File: config.mk
export PLATFORM = asap7
export DESIGN_NAME = boot_loader_flat
export DESIGN_NICKNAME = d
export VERILOG_FILES = /design/src/rtl/boot_loader_if.sv /design/src/rtl/boot_loader.sv /design/src/flat_wrapper.sv
export SDC_FILE = /design/constraint.sdc
export NUM_CORES = 1
export LEC_CHECK = 0
export BUFFER_PORTS_ARGS = -buffer_cell BUFx2_ASAP7_75t_R
export CAP_MARGIN = 20
export CORE_ASPECT_RATIO = 2
export CORE_MARGIN = 1.5
export CORE_UTILIZATION = 41
export CORNER = BC
export CTS_BUF_LIST = BUFx8_ASAP7_75t_R
export DETAILED_ROUTE_END_ITERATION = 6
export GPL_TIMING_DRIVEN = 0
export PLACE_DENSITY_LB_ADDON = 0.1
export SYNTH_ARGS = -nofsm -noshare
export SYNTH_HDL_FRONTEND = slang
export SYNTH_SLANG_ARGS = --single-unit
File: constraint.sdc
# times in ps, capacitances in fF
create_clock -name clk -period 210 [get_ports clk]
set_input_delay 10.5 -clock clk [delete_from_list [all_inputs] [get_ports clk]]
set_output_delay 10.5 -clock clk [all_outputs]
set_load 2 [all_outputs]
File: src/rtl/boot_loader_if.sv
// Bus bundle for the boot loader: start/done handshake plus the ROM, main
// memory, IM and DM ports. The boot loader drives through the master
// modport; the surrounding memories and system control use the slave view.
interface boot_loader_if #(
    parameter int ROM_AW = 8,
    parameter int MEM_AW = 16,
    parameter int IM_AW  = 10,
    parameter int DM_AW  = 12,
    parameter int DW     = 32
);
    localparam int DESC_W = 1 + MEM_AW + DM_AW + 8;

    logic                system_enable;
    logic                rom_done;

    logic                rom_enable;
    logic                rom_read;
    logic [ROM_AW-1:0]   rom_address;
    logic [DESC_W-1:0]   rom_out;

    logic                MEM_en;
    logic                MEM_read;
    logic                MEM_write;
    logic [MEM_AW-1:0]   MEM_addr;
    logic [DW-1:0]       MEM_data;

    logic                IM_enable;
    logic                IM_write;
    logic [IM_AW-1:0]    IM_address;
    logic [DW-1:0]       IM_in;

    logic                DM_enable;
    logic                DM_write;
    logic [DM_AW-1:0]    DM_address;
    logic [DW-1:0]       DM_in;

    modport master (
        input  system_enable, rom_out, MEM_data,
        output rom_done,
        output rom_enable, rom_read, rom_address,
        output MEM_en, MEM_read, MEM_write, MEM_addr,
        output IM_enable, IM_write, IM_address, IM_in,
        output DM_enable, DM_write, DM_address, DM_in
    );

    modport slave (
        output system_enable, rom_out, MEM_data,
        input  rom_done,
        input  rom_enable, rom_read, rom_address,
        input  MEM_en, MEM_read, MEM_write, MEM_addr,
        input  IM_enable, IM_write, IM_address, IM_in,
        input  DM_enable, DM_write, DM_address, DM_in
    );
endinterface

File: src/rtl/boot_loader.sv
// Boot-time copy engine. Walks the descriptor table in the boot ROM and
// copies each described block from main memory into IM or DM, then raises a
// sticky rom_done that releases the core.
//
// state      | meaning
// -----------+-----------------------------------------------------------
// S_IDLE     | waiting for system_enable
// S_ROM_REQ  | rom_read strobe for descriptor idx
// S_ROM_WAIT | ROM access latency
// S_DECODE   | latch descriptor; zero count is the end-of-table marker
// S_MEM_REQ  | MEM_read strobe at src
// S_MEM_WAIT | main-memory access latency
// S_WRITE    | one-cycle IM/DM write pulse, advance src/dst/count
// S_DONE     | boot complete, rom_done held until reset
//
// Every output is a register loaded from the next-state view, so a strobe is
// high exactly during the state it belongs to.
module boot_loader #(
    parameter int ROM_AW = 8,
    parameter int MEM_AW = 16,
    parameter int IM_AW  = 10,
    parameter int DM_AW  = 12,
    parameter int DW     = 32
) (
    input  logic          clk,
    input  logic          rst,
    boot_loader_if.master bus
);
    localparam int CNT_W   = 8;
    localparam int DESC_W  = 1 + MEM_AW + DM_AW + CNT_W;
    localparam int SRC_LSB = DM_AW + CNT_W;
    localparam int DST_LSB = CNT_W;

    typedef enum logic [2:0] {
        S_IDLE,
        S_ROM_REQ,
        S_ROM_WAIT,
        S_DECODE,
        S_MEM_REQ,
        S_MEM_WAIT,
        S_WRITE,
        S_DONE
    } state_t;

    state_t state, state_n;

    // descriptor working registers
    logic              tgt_q, tgt_n;
    logic [MEM_AW-1:0] src_q, src_n;
    logic [DM_AW-1:0]  dst_q, dst_n;
    logic [CNT_W-1:0]  cnt_q, cnt_n;
    logic [ROM_AW-1:0] idx_q, idx_n;

    // registered outputs
    logic              rom_enable_q,  rom_enable_n;
    logic              rom_read_q,    rom_read_n;
    logic [ROM_AW-1:0] rom_address_q, rom_address_n;
    logic              mem_en_q,      mem_en_n;
    logic              mem_read_q,    mem_read_n;
    logic [MEM_AW-1:0] mem_addr_q,    mem_addr_n;
    logic              im_enable_q,   im_enable_n;
    logic              im_write_q,    im_write_n;
    logic [IM_AW-1:0]  im_address_q,  im_address_n;
    logic [DW-1:0]     im_in_q,       im_in_n;
    logic              dm_enable_q,   dm_enable_n;
    logic              dm_write_q,    dm_write_n;
    logic [DM_AW-1:0]  dm_address_q,  dm_address_n;
    logic [DW-1:0]     dm_in_q,       dm_in_n;
    logic              rom_done_q,    rom_done_n;

    logic last_word;
    logic last_desc;
    logic desc_is_end;

    assign last_word   = (cnt_q == CNT_W'(1));
    assign last_desc   = (idx_q == {ROM_AW{1'b1}});
    assign desc_is_end = (bus.rom_out[CNT_W-1:0] == '0);

    // State register.
    always_ff @(posedge clk or negedge rst) begin
        if (!rst) begin
            state <= S_IDLE;
        end else begin
            state <= state_n;
        end
    end

    // Next-state decode; descriptor 255 never wraps the index back to 0.
    always_comb begin
        state_n = state;
        case (state)
            S_IDLE:     if (bus.system_enable) state_n = S_ROM_REQ;
            S_ROM_REQ:  state_n = S_ROM_WAIT;
            S_ROM_WAIT: state_n = S_DECODE;
            S_DECODE:   state_n = desc_is_end ? S_DONE : S_MEM_REQ;
            S_MEM_REQ:  state_n = S_MEM_WAIT;
            S_MEM_WAIT: state_n = S_WRITE;
            S_WRITE: begin
                if (!last_word)     state_n = S_MEM_REQ;
                else if (last_desc) state_n = S_DONE;
                else                state_n = S_ROM_REQ;
            end
            S_DONE:     state_n = S_DONE;
            default:    state_n = S_IDLE;
        endcase
    end

    // Datapath updates and next values of the registered outputs.
    always_comb begin
        tgt_n = tgt_q;
        src_n = src_q;
        dst_n = dst_q;
        cnt_n = cnt_q;
        idx_n = idx_q;

        if (state == S_DECODE) begin
            tgt_n = bus.rom_out[DESC_W-1];
            src_n = bus.rom_out[SRC_LSB +: MEM_AW];
            dst_n = bus.rom_out[DST_LSB +: DM_AW];
            cnt_n = bus.rom_out[CNT_W-1:0];
        end else if (state == S_WRITE) begin
            // Full-width dst increment; IM only sees the low bits, so the
            // IM wrap at 2^IM_AW comes for free.
            src_n = src_q + MEM_AW'(1);
            dst_n = dst_q + DM_AW'(1);
            cnt_n = cnt_q - CNT_W'(1);
            if (last_word && !last_desc) begin
                idx_n = idx_q + ROM_AW'(1);
            end
        end

        rom_enable_n  = (state_n == S_ROM_REQ);
        rom_read_n    = (state_n == S_ROM_REQ);
        rom_address_n = (state_n == S_ROM_REQ) ? idx_n : rom_address_q;

        mem_en_n      = (state_n == S_MEM_REQ);
        mem_read_n    = (state_n == S_MEM_REQ);
        mem_addr_n    = (state_n == S_MEM_REQ) ? src_n : mem_addr_q;

        im_enable_n   = (state_n == S_WRITE) && !tgt_q;
        im_write_n    = im_enable_n;
        im_address_n  = im_enable_n ? dst_q[IM_AW-1:0] : im_address_q;
        im_in_n       = im_enable_n ? bus.MEM_data : im_in_q;

        dm_enable_n   = (state_n == S_WRITE) && tgt_q;
        dm_write_n    = dm_enable_n;
        dm_address_n  = dm_enable_n ? dst_q : dm_address_q;
        dm_in_n       = dm_enable_n ? bus.MEM_data : dm_in_q;

        rom_done_n    = (state_n == S_DONE);
    end

    // Datapath and output registers; reset clears everything at once so an
    // interrupted copy issues no further writes.
    always_ff @(posedge clk or negedge rst) begin
        if (!rst) begin
            tgt_q         <= 1'b0;
            src_q         <= '0;
            dst_q         <= '0;
            cnt_q         <= '0;
            idx_q         <= '0;
            rom_enable_q  <= 1'b0;
            rom_read_q    <= 1'b0;
            rom_address_q <= '0;
            mem_en_q      <= 1'b0;
            mem_read_q    <= 1'b0;
            mem_addr_q    <= '0;
            im_enable_q   <= 1'b0;
            im_write_q    <= 1'b0;
            im_address_q  <= '0;
            im_in_q       <= '0;
            dm_enable_q   <= 1'b0;
            dm_write_q    <= 1'b0;
            dm_address_q  <= '0;
            dm_in_q       <= '0;
            rom_done_q    <= 1'b0;
        end else begin
            tgt_q         <= tgt_n;
            src_q         <= src_n;
            dst_q         <= dst_n;
            cnt_q         <= cnt_n;
            idx_q         <= idx_n;
            rom_enable_q  <= rom_enable_n;
            rom_read_q    <= rom_read_n;
            rom_address_q <= rom_address_n;
            mem_en_q      <= mem_en_n;
            mem_read_q    <= mem_read_n;
            mem_addr_q    <= mem_addr_n;
            im_enable_q   <= im_enable_n;
            im_write_q    <= im_write_n;
            im_address_q  <= im_address_n;
            im_in_q       <= im_in_n;
            dm_enable_q   <= dm_enable_n;
            dm_write_q    <= dm_write_n;
            dm_address_q  <= dm_address_n;
            dm_in_q       <= dm_in_n;
            rom_done_q    <= rom_done_n;
        end
    end

    assign bus.rom_enable  = rom_enable_q;
    assign bus.rom_read    = rom_read_q;
    assign bus.rom_address = rom_address_q;
    assign bus.MEM_en      = mem_en_q;
    assign bus.MEM_read    = mem_read_q;
    assign bus.MEM_write   = 1'b0;
    assign bus.MEM_addr    = mem_addr_q;
    assign bus.IM_enable   = im_enable_q;
    assign bus.IM_write    = im_write_q;
    assign bus.IM_address  = im_address_q;
    assign bus.IM_in       = im_in_q;
    assign bus.DM_enable   = dm_enable_q;
    assign bus.DM_write    = dm_write_q;
    assign bus.DM_address  = dm_address_q;
    assign bus.DM_in       = dm_in_q;
    assign bus.rom_done    = rom_done_q;
endmodule

File: src/flat_wrapper.sv
// flat-port wrapper written by rule: the top's interface ports become plain ports
module boot_loader_flat 
#(
    parameter int ROM_AW = 8,
    parameter int MEM_AW = 16,
    parameter int IM_AW  = 10,
    parameter int DM_AW  = 12,
    parameter int DW     = 32
)
  (clk, rst, bus_system_enable, bus_rom_out, bus_MEM_data, bus_rom_done, bus_rom_enable, bus_rom_read, bus_rom_address, bus_MEM_en, bus_MEM_read, bus_MEM_write, bus_MEM_addr, bus_IM_enable, bus_IM_write, bus_IM_address, bus_IM_in, bus_DM_enable, bus_DM_write, bus_DM_address, bus_DM_in);
  boot_loader_if #(.ROM_AW(ROM_AW), .MEM_AW(MEM_AW), .IM_AW(IM_AW), .DM_AW(DM_AW), .DW(DW)) bus_i ();
  input  logic clk;
  input  logic rst;
  input wire logic [$bits(bus_i.system_enable)-1:0] bus_system_enable;
  input wire logic [$bits(bus_i.rom_out)-1:0] bus_rom_out;
  input wire logic [$bits(bus_i.MEM_data)-1:0] bus_MEM_data;
  output wire logic [$bits(bus_i.rom_done)-1:0] bus_rom_done;
  output wire logic [$bits(bus_i.rom_enable)-1:0] bus_rom_enable;
  output wire logic [$bits(bus_i.rom_read)-1:0] bus_rom_read;
  output wire logic [$bits(bus_i.rom_address)-1:0] bus_rom_address;
  output wire logic [$bits(bus_i.MEM_en)-1:0] bus_MEM_en;
  output wire logic [$bits(bus_i.MEM_read)-1:0] bus_MEM_read;
  output wire logic [$bits(bus_i.MEM_write)-1:0] bus_MEM_write;
  output wire logic [$bits(bus_i.MEM_addr)-1:0] bus_MEM_addr;
  output wire logic [$bits(bus_i.IM_enable)-1:0] bus_IM_enable;
  output wire logic [$bits(bus_i.IM_write)-1:0] bus_IM_write;
  output wire logic [$bits(bus_i.IM_address)-1:0] bus_IM_address;
  output wire logic [$bits(bus_i.IM_in)-1:0] bus_IM_in;
  output wire logic [$bits(bus_i.DM_enable)-1:0] bus_DM_enable;
  output wire logic [$bits(bus_i.DM_write)-1:0] bus_DM_write;
  output wire logic [$bits(bus_i.DM_address)-1:0] bus_DM_address;
  output wire logic [$bits(bus_i.DM_in)-1:0] bus_DM_in;
  assign bus_i.system_enable = bus_system_enable;
  assign bus_i.rom_out = bus_rom_out;
  assign bus_i.MEM_data = bus_MEM_data;
  assign bus_rom_done = bus_i.rom_done;
  assign bus_rom_enable = bus_i.rom_enable;
  assign bus_rom_read = bus_i.rom_read;
  assign bus_rom_address = bus_i.rom_address;
  assign bus_MEM_en = bus_i.MEM_en;
  assign bus_MEM_read = bus_i.MEM_read;
  assign bus_MEM_write = bus_i.MEM_write;
  assign bus_MEM_addr = bus_i.MEM_addr;
  assign bus_IM_enable = bus_i.IM_enable;
  assign bus_IM_write = bus_i.IM_write;
  assign bus_IM_address = bus_i.IM_address;
  assign bus_IM_in = bus_i.IM_in;
  assign bus_DM_enable = bus_i.DM_enable;
  assign bus_DM_write = bus_i.DM_write;
  assign bus_DM_address = bus_i.DM_address;
  assign bus_DM_in = bus_i.DM_in;
  boot_loader #(.ROM_AW(ROM_AW), .MEM_AW(MEM_AW), .IM_AW(IM_AW), .DM_AW(DM_AW), .DW(DW)) u_core (.clk(clk), .rst(rst), .bus(bus_i));
endmodule
==> flow_summary.yaml, run 1 <==
run_status:
  violations: "negative setup slack"
  outcome: "finished, violations left"
final_layout:
  final_core_util_pct: 59.2
  fin_nets: 1438
  n_fill_cell: 1575
  final_layout_size_suffix_gt1_share_pct: 43.8
  diodes: 0
  syn2layout_area_growth_pct: 42.6
  fin_area_um2: 164
power:
  p_leak_nw: 83.1
  internal_power_w: 0.00428
  seqPwrFrac_pct: 30.9
  combPwrFrac_pct: 56.3
  ir_drop_v: 0.0109
  pwr-share-clk_pct: 12.9
  switching_share_pct: 38.6
  switching_power_w: 0.00269
  p_total_w: 0.00696
  powerDensity_mw_per_mm2: 42500
worst_setup_path:
  crit_fanout: 6
  r2r_end: "u_core.bus.MEM_addr[13]"
  cp-end-kind: "register"
  r2r_cells: 8
  cpPeakStageDelay_ps: 44
  slowest_stage: "DFFASRHQNx1"
  timing.rr.start: "u_core.idx_q[7]"
  start_kind: "register"
  arrival_ps: 262
  criticalPathCategory: "reg -> reg"
  cp.required_ps: 245
  ff2ff_setup_slack_ps: -17
  startpoint: "u_core.idx_q[7]"
  crit_chain: "OR4x1 > OR2x2 > AO32x1 > OR3x1 > BUFx6f > BUFx12f > OA21x2 > AOI21x1"
sta:
  max_freq_ghz: 4.41
  setup_viol: 32
  hold_viol_final: 0
  rsz0062_at_grt: "yes"
  worst_pin_slew_ps: 196
  slew_headroom_pct: 38.8
  slew_violations: 0
  period_needed_ps: 227
  setup_ws_ps: -16.6
  period_share_pct: 108
  final.setup_skew_ps: 3.05
  fin_tns_setup_ps: -330
clock_tree:
  cts.sinks: 163
  cts_tree: "done"
  clockBufferDepth: 2
  clk_pin_slew_ps: 13
  cts_buffers: 17
  h-tree-depth: 4
  clock_latency_ps: 50
  root_buffer: "BUFx8"
synthesis:
  synth-seq-area-share_pct: 53.8
  synth_area_um2: 115
  synth_area_leaders: "DFFASRHQNx1 54%, AND3x1 7.4%, AO21x1 7.2%, INVx1 5.7%, OA21x2 4.7%"
  synth_ff_type: "DFFASRHQNx1"
  ys_async_sr_fraction_pct: 100
  synth_cell_types: 43
  postSynthAreaPerCell_um2: 0.145
  ys_ff_latch: 163
  yosysWarnings: 1
  synthCells: 791
  synth_top_area_share_pct: 53.8
  synthTopCellsByCount: "163 x DFFASRHQNx1, 149 x INVx1, 97 x AND3x1"
  yosysMostFrequentCell: "DFFASRHQNx1"
  yosysTopAreaCell: "DFFASRHQNx1"
drt:
  ant_nets: 0
  dr.pass1.iters: 4
  drt-initial-drc-count: 207
  wl_per_cell_um: 2.04
  dr_wl_m3_um: 1740
  viasPerCell: 6.06
  wl_m4_um: 242
  drc: 0
  wl_um: 3170
  wl_m2_um: 1110
  vias: 9404
floorplanning:
  core_area_um2: 277
  fp-row-count: 87
  start_util_pct: 41.5
  dieWidth_um: 14.8
  die_h_um: 26.7
  die_area_um2: 395
  pin_count: 192
placement:
  dp_hpwl_um: 2300
  gp_routability_congestion: 0.535
  numPortBuffers: 190
  dp_worst_setup_slack_ps: -49.5
  post_dp_cell_area_um2: 142
worst_hold_path:
  hp-start: "bus_rom_out[4]"
  hold_end: "u_core.cnt_q[4]"
  hp-class: "in -> reg"
  holdPathStages: 4
grt:
  grt_pass1_wl_um: 4860
  grt-ovfl-total: 0
  grt_pass1_vias: 8884
  grt_usage_pct: 9.67
  grt_max_degree: 62
run:
  maxCapViolations: 0
-- metal layers --
metal  share of wire (%)  global-route usage (%)
M2                    35                    19.5
M7                     0                       0
M5                   2.2                    2.24
M6                     0                       0
M3                    55                    22.1
M4                   7.6                    2.88
-- final cells by class --
class	instances	area, um2	share of cell area [%]
sequential	163	61.8	37.8
multi-input combinational	423	42.9	26.2
timing repair buffer	395	30.7	18.8
tie	164	7.17	4.38
inverter	152	6.87	4.20
tap	174	5.07	3.10
buffer	50	4.86	2.97
clock buffer	19	3.32	2.03
clock inverter	12	0.991	0.606
-- how the worst max path moves through the flow --
stage | endpoint | slack (ps) | depth (start not counted)
2_1_floorplan | u_core.dst_q[10] | -24 | 6
5_1_grt | u_core.bus.MEM_addr[10] | -23 | 8
4_1_cts | u_core.dst_q[10] | -21 | 7
3_5_place_dp | u_core.bus.MEM_addr[10] | -50 | 8
6_report | u_core.bus.MEM_addr[13] | -17 | 8
3_3_place_gp | u_core.bus.MEM_addr[10] | -49 | 8
-- repair_timing --
item	in CTS	in global routing
resized for setup	35	15
gates cloned	2	2
setup buffers	44	11
setup endpoints to repair	109	106
endpoints found under the hold margin	160	0
hold buffers	146	0
pin swaps	38	17
-- registers in the layout (all words and copies together) (netlist names), 3 cells and up --
signal / cells
u_core.bus.DM_in: 32
u_core.bus.IM_in: 32
u_core.bus.MEM_addr: 16
u_core.src_q: 16
u_core.bus.DM_address: 12
u_core.dst_q: 12
u_core.bus.IM_address: 10
u_core.bus.rom_address: 8
u_core.cnt_q: 8
u_core.idx_q: 8
u_core.state: 3
-- worst max-delay path, delay by kind of cell (launching register included) --
kind	cells	cell delay (ps)
and+or+nand+nor	3	77
AOI/OAI and AO/OA	3	56
DFF	1	44
buffers and inverters	2	32
-- cell usage in the layout (no fill, tap or decap), types with 2 or more instances in the layout --
cell	n
INVx2	4
AO21x2	2
BUFx8	19
AND4x1	6
BUFx16f	2
BUFx12f	3
AO32x1	5
OR2x2	9
NAND2x1	33
NOR2x2	3
AO21x1	94
BUFx6f	14
BUFx4f	3
BUFx2	364
OR3x1	17
TIEHIx1	163
AND3x1	95
INVx4	2
INVx1	146
OR5x1	2
NOR2x1	7
NAND2x2	5
OR4x1	13
OR3x4	2
INVx5	5
XNOR2x2	14
INVx3	6
XOR2x2	8
AOI21x1	17
AND2x2	6
DFFASRHQNx1	163
OA211x2	6
AO221x1	3
OR4x2	2
AND5x2	2
OAI21x1	7
OA21x2	53
BUFx3	58
-- stage by stage --
step / hold WS, ps / cells
after global placement: 25.8 / 1317
after CTS: 0.300 / 1540
after floorplan: -6.40 / 953
after global routing: 2.02 / 1552
after detailed placement: 26.4 / 1319
final: 3.78 / 1552
-- cell families after synthesis --
kind of cell	count (synthesis)	synth area share [%]
AO/OA/AOI/OAI	191	16.6
XOR/XNOR	22	3.07
buffers and inverters	205	9.64
flip-flops	163	53.8
other	2	0.0762
AND/OR/NAND/NOR	208	16.8
-- power groups by stage --
stage               Combinational, W  Sequential (W)  Clock (W)
floorplan                    0.00258         0.00218          0
global placement             0.00339         0.00222          0
detailed placement           0.00341         0.00222          0
CTS                          0.00382         0.00215   0.000907
global route                 0.00408         0.00217   0.000941
finish                       0.00392         0.00215   0.000896
(Power assumes the default switching activity.)
==> run 2, diff against run 1 <==
- CORE_ASPECT_RATIO: 2 -> 1.25
==> flow_summary.yaml, run 2 (synthesis gave the netlist of run 1 again) <==
run_status:
  violations: "negative setup slack"
  outcome: "finished, violations left"
worst_setup_path:
  cp-end-kind: "register"
  crit_chain: "OR5x1 > OR4x2 > OR3x2 > OR4x1 > XOR2x2 > AO21x2"
  arrival_ps: 262
  crit_fanout: 4
  r2r_cells: 6
  cpPeakStageDelay_ps: 44
  cp.required_ps: 244
  criticalPathCategory: "reg -> reg"
  start_kind: "register"
  slowest_stage: "DFFASRHQNx1"
sta:
  hold_viol_final: 0
  period_needed_ps: 227
  rsz0062_at_grt: "yes"
  setup_viol: 30
  slew_violations: 0
  final.setup_skew_ps: 4.42
  max_freq_ghz: 4.40
  setup_ws_ps: -17.3
  slew_headroom_pct: 49.0
  worst_pin_slew_ps: 163
  period_share_pct: 108
final_layout:
  layout.area.seq_um2: 61.8
  fin_area_um2: 163
  syn2layout_area_growth_pct: 42.2
  final_core_util_pct: 59.6
  multi_input_area_um2: 42.9
  final_layout_size_suffix_gt1_share_pct: 44.1
  diodes: 0
  final_cell_mix: "360 x BUFx2, 163 x DFFASRHQNx1, 163 x TIEHIx1"
  layout_commonest_cell: "BUFx2"
  final_cells: 1518
  n_fill_cell: 1575
  fin_nets: 1442
placement:
  numPortBuffers: 190
  dpl.cell_count: 1281
  gp_routability_congestion: 0.545
  dp_hpwl_um: 2140
  post_dp_cell_area_um2: 141
floorplanning:
  dieWidth_um: 18.0
  core_area_um2: 274
  start_util_pct: 41.9
  die_area_um2: 390
  fp-row-count: 68
  pin_count: 192
  die_h_um: 21.7
clock_tree:
  clock_latency_ps: 50
  clockBufferDepth: 2
  cts.sinks: 163
  h-tree-depth: 4
  root_buffer: "BUFx8"
  cts_tree: "done"
  cts_buffers: 17
  clk_pin_slew_ps: 14
run:
  maxCapViolations: 0
worst_hold_path:
  hp-class: "in -> reg"
  holdPathStages: 4
drt:
  drt-initial-drc-count: 170
  viasPerCell: 6.32
  drc: 0
  dr.pass1.iters: 4
  wl_per_cell_um: 2.01
  vias: 9589
  ant_nets: 0
  wl_um: 3050
power:
  powerDensity_mw_per_mm2: 42900
  p_leak_nw: 83.8
  ir_drop_v: 0.00937
grt:
  grt_usage_pct: 9.26
  grt-ovfl-total: 0
  grt_pass1_wl_um: 4620
  grt_max_degree: 73
  grt_pass1_vias: 8666
[run 2: cell count changes in the layout (fill, tap and decap cells not counted), sizes merged]
cell and delta:
INV -3, OA21 +1, NOR2 -1, BUF +7
[run 2: layout make-up]
class                           instances  share of cell area, %
Clock inverter                          9                  0.393
Inverter                              152                   4.25
Sequential cell                       163                   37.9
Clock buffer                           22                   2.36
Multi-Input combinational cell        423                   26.3
Tap cell                              136                   2.43
Timing Repair Buffer                  399                   19.0
Tie cell                              164                   4.40
Buffer                                 50                   2.99
[run 2: path summary, 6_finish.rpt]
path | startpoint | to | slack, ps
max | u_core.dst_q[3] | u_core.dst_q[10] | -17
min | bus_rom_out[19] | u_core.dst_q[11] | 4
min in group asynchronous | rst | u_core.src_q[7] | 10
min reg2reg | u_core.bus.rom_address[0] | u_core.bus.rom_address[0] | 47
max in group asynchronous | rst | u_core.bus.IM_address[7] | 140
max reg2reg | u_core.dst_q[3] | u_core.dst_q[10] | -17
[run 2: routing by layer]
metal  vias to the layer above  routed length, um  track usage [%]  share of wire [%]
M7                           -                  0                0                  0
M6                           0                  0                0                  0
M5                           0                 94             2.31                3.1
M4                         111                257             2.60                8.4
M3                         542               1610             20.2                 53
M2                        5369               1090             19.7                 36
M1                        3567                  -                -                  -
[run 2: repair_timing]
item | in CTS | in global routing
setup buffers | 41 | 17
cloned | 5 | 3
pin swaps | 20 | 31
setup endpoints to repair | 82 | 63
hold buffers | 144 | 0
gates resized for setup | 31 | 30
hold endpoints to repair | 141 | 0
[run 2: power breakdown]
group,total (W),switching (W),internal (W)
Combinational,0.00394,0.00198,0.00196
Clock,0.000921,0.000431,0.000490
Sequential,0.00215,0.000237,0.00191
Total,0.00701,0.00265,0.00436
[run 2: critical path: cells and delay by family (launching register included)]
kind | cells | cell delay, ps
AOI/OAI and AO/OA | 1 | 14
and+or+nand+nor | 4 | 128
xor gates and xnor gates | 1 | 24
DFF | 1 | 44
[run 2: stage by stage]
step | setup slack, ps | hold WS, ps | TNS [ps] | power [W]
after detailed placement | -46.0 | 20.7 | -1673 | 0.00560
after CTS | -23.0 | 1.24 | -291 | 0.00689
after global placement | -46.5 | 25.3 | -2743 | 0.00558
after global routing | -20.9 | 0.942 | -393 | 0.00725
final | -17.3 | 3.82 | -286 | 0.00701
after floorplan | -23.8 | -6.40 | -300 | 0.00476
==> run 3, diff against run 2 <==
- CORE_UTILIZATION: 41 -> 45
==> flow_summary.yaml, run 3 (synthesis gave the netlist of run 1 again) <==
sta:
  worst_pin_slew_ps: 150
  hold_viol_final: 0
  period_needed_ps: 225
  setup_viol: 35
  max_freq_ghz: 4.44
  setup_ws_ps: -15.1
  whs_ps: 3.83
  slew_headroom_pct: 53.3
  final.setup_skew_ps: 4.34
  period_share_pct: 107
  slew_violations: 0
  rsz0062_at_grt: "yes"
grt:
  grt_pass1_vias: 8823
  grt_usage_pct: 9.55
  grt_pass1_wl_um: 4460
  grt_max_degree: 72
  grt-ovfl-total: 0
power:
  ir_drop_v: 0.00966
  powerDensity_mw_per_mm2: 42300
  p_leak_nw: 81.1
worst_setup_path:
  critPathTopFamily: "simple AND/OR/NAND/NOR gates"
  slowest_stage: "DFFASRHQNx1"
  criticalPathCategory: "reg -> reg"
  crit_fanout: 8
  cp.required_ps: 243
  crit_chain: "AND4x1 > AND5x2 > OA211x2 > OR3x1 > BUFx6f > NOR2x2 > BUFx12f > AOI21x1"
  timing.rr.start: "u_core.cnt_q[7]"
  start_kind: "register"
  cp-end-kind: "register"
  arrival_ps: 258
  critical_path_buf_inv_count: 2
  startpoint: "u_core.cnt_q[7]"
  cpPeakStageDelay_ps: 47
placement:
  dp_hpwl_um: 2060
  gp_routability_congestion: 0.551
  numPortBuffers: 190
floorplanning:
  dieWidth_um: 17.3
  core_area_um2: 250
  die_area_um2: 360
  pin_count: 192
  fp-row-count: 65
  die_h_um: 20.9
  start_util_pct: 45.9
final_layout:
  diodes: 0
  final_layout_size_suffix_gt1_share_pct: 43.3
  n_fill_cell: 1467
  syn2layout_area_growth_pct: 40.0
  final_core_util_pct: 64.2
  fin_nets: 1425
  final_cell_mix: "365 x BUFx2, 163 x DFFASRHQNx1, 163 x TIEHIx1"
  layout_commonest_cell: "BUFx2"
clock_tree:
  clockBufferDepth: 2
  cts_tree: "done"
  cts_buffers: 17
  clk_pin_slew_ps: 13
  clock_latency_ps: 50
  h-tree-depth: 4
  root_buffer: "BUFx8"
  cts.sinks: 163
drt:
  drc: 0
  vias: 9403
  drt-initial-drc-count: 177
  wl_um: 2860
  wl_per_cell_um: 1.91
  ant_nets: 0
  dr.pass1.iters: 4
  viasPerCell: 6.29
run_status:
  violations: "negative setup slack"
  outcome: "finished, violations left"
worst_hold_path:
  hp-start: "bus_rom_out[19]"
  hp-class: "in -> reg"
run:
  maxCapViolations: 0
run 3: final cells by class:
class | count | area (um2) | area share (%)
flip-flops and latches | 163 | 61.8 | 38.5
multi-input cells | 422 | 42.5 | 26.5
repair buffers | 383 | 29.5 | 18.3
tie cells | 164 | 7.17 | 4.47
inverters | 152 | 6.87 | 4.27
plain buffers | 50 | 4.72 | 2.94
well taps | 130 | 3.79 | 2.36
clock buffers | 19 | 3.32 | 2.07
clock inverters | 13 | 1.02 | 0.635
run 3: metrics by stage:
step,total power (W),TNS [ps],cells,instance area [um2],worst slack [ps]
floorplan,0.00476,-300,953,122,-23.8
global placement,0.00555,-2460,1273,140,-43.9
detailed placement,0.00557,-1582,1275,140,-44.2
CTS,0.00682,-339,1496,160,-21.6
global route,0.00704,-505,1496,161,-22.0
finish,0.00680,-317,1496,161,-15.1
run 3: path summary, 6_finish.rpt:
path                       cells after the start  slack [ps]                 endpoint
setup / recovery                               8         -15  u_core.bus.MEM_addr[13]
hold reg to reg                                2          48      u_core.bus.DM_in[6]
max in group asynchronous                      6         131          u_core.state[2]
min in group asynchronous                      5          12     u_core.bus.IM_in[11]
hold / removal                                 4           4         u_core.dst_q[11]
setup reg to reg                               8         -15  u_core.bus.MEM_addr[13]
run 3: timing repair:
item,4_1_cts,5_1_grt
resized for setup,29,11
hold buffers,145,1
pin swaps,23,16
cloned,4,0
endpoints found under the setup margin,78,60
setup buffers,42,1
endpoints found under the hold margin,138,1
run 3: worst min-delay path, stage by stage:
cell	delay, ps
BUFx2	11
BUFx2	12
BUFx2	12
AO221x1	18
run 3: power breakdown:
part | internal (W) | switching, W | total, W
registers | 0.00191 | 0.000236 | 0.00215
logic | 0.00186 | 0.00191 | 0.00377
clock network | 0.000440 | 0.000450 | 0.000890
run 3: routing by layer:
layer / wire, um / GRT usage (%)
M7: 0 / 0
M6: 0 / 0
M5: 116 / 3.05
M3: 1520 / 21.3
M2: 996 / 19.6
M4: 225 / 2.21
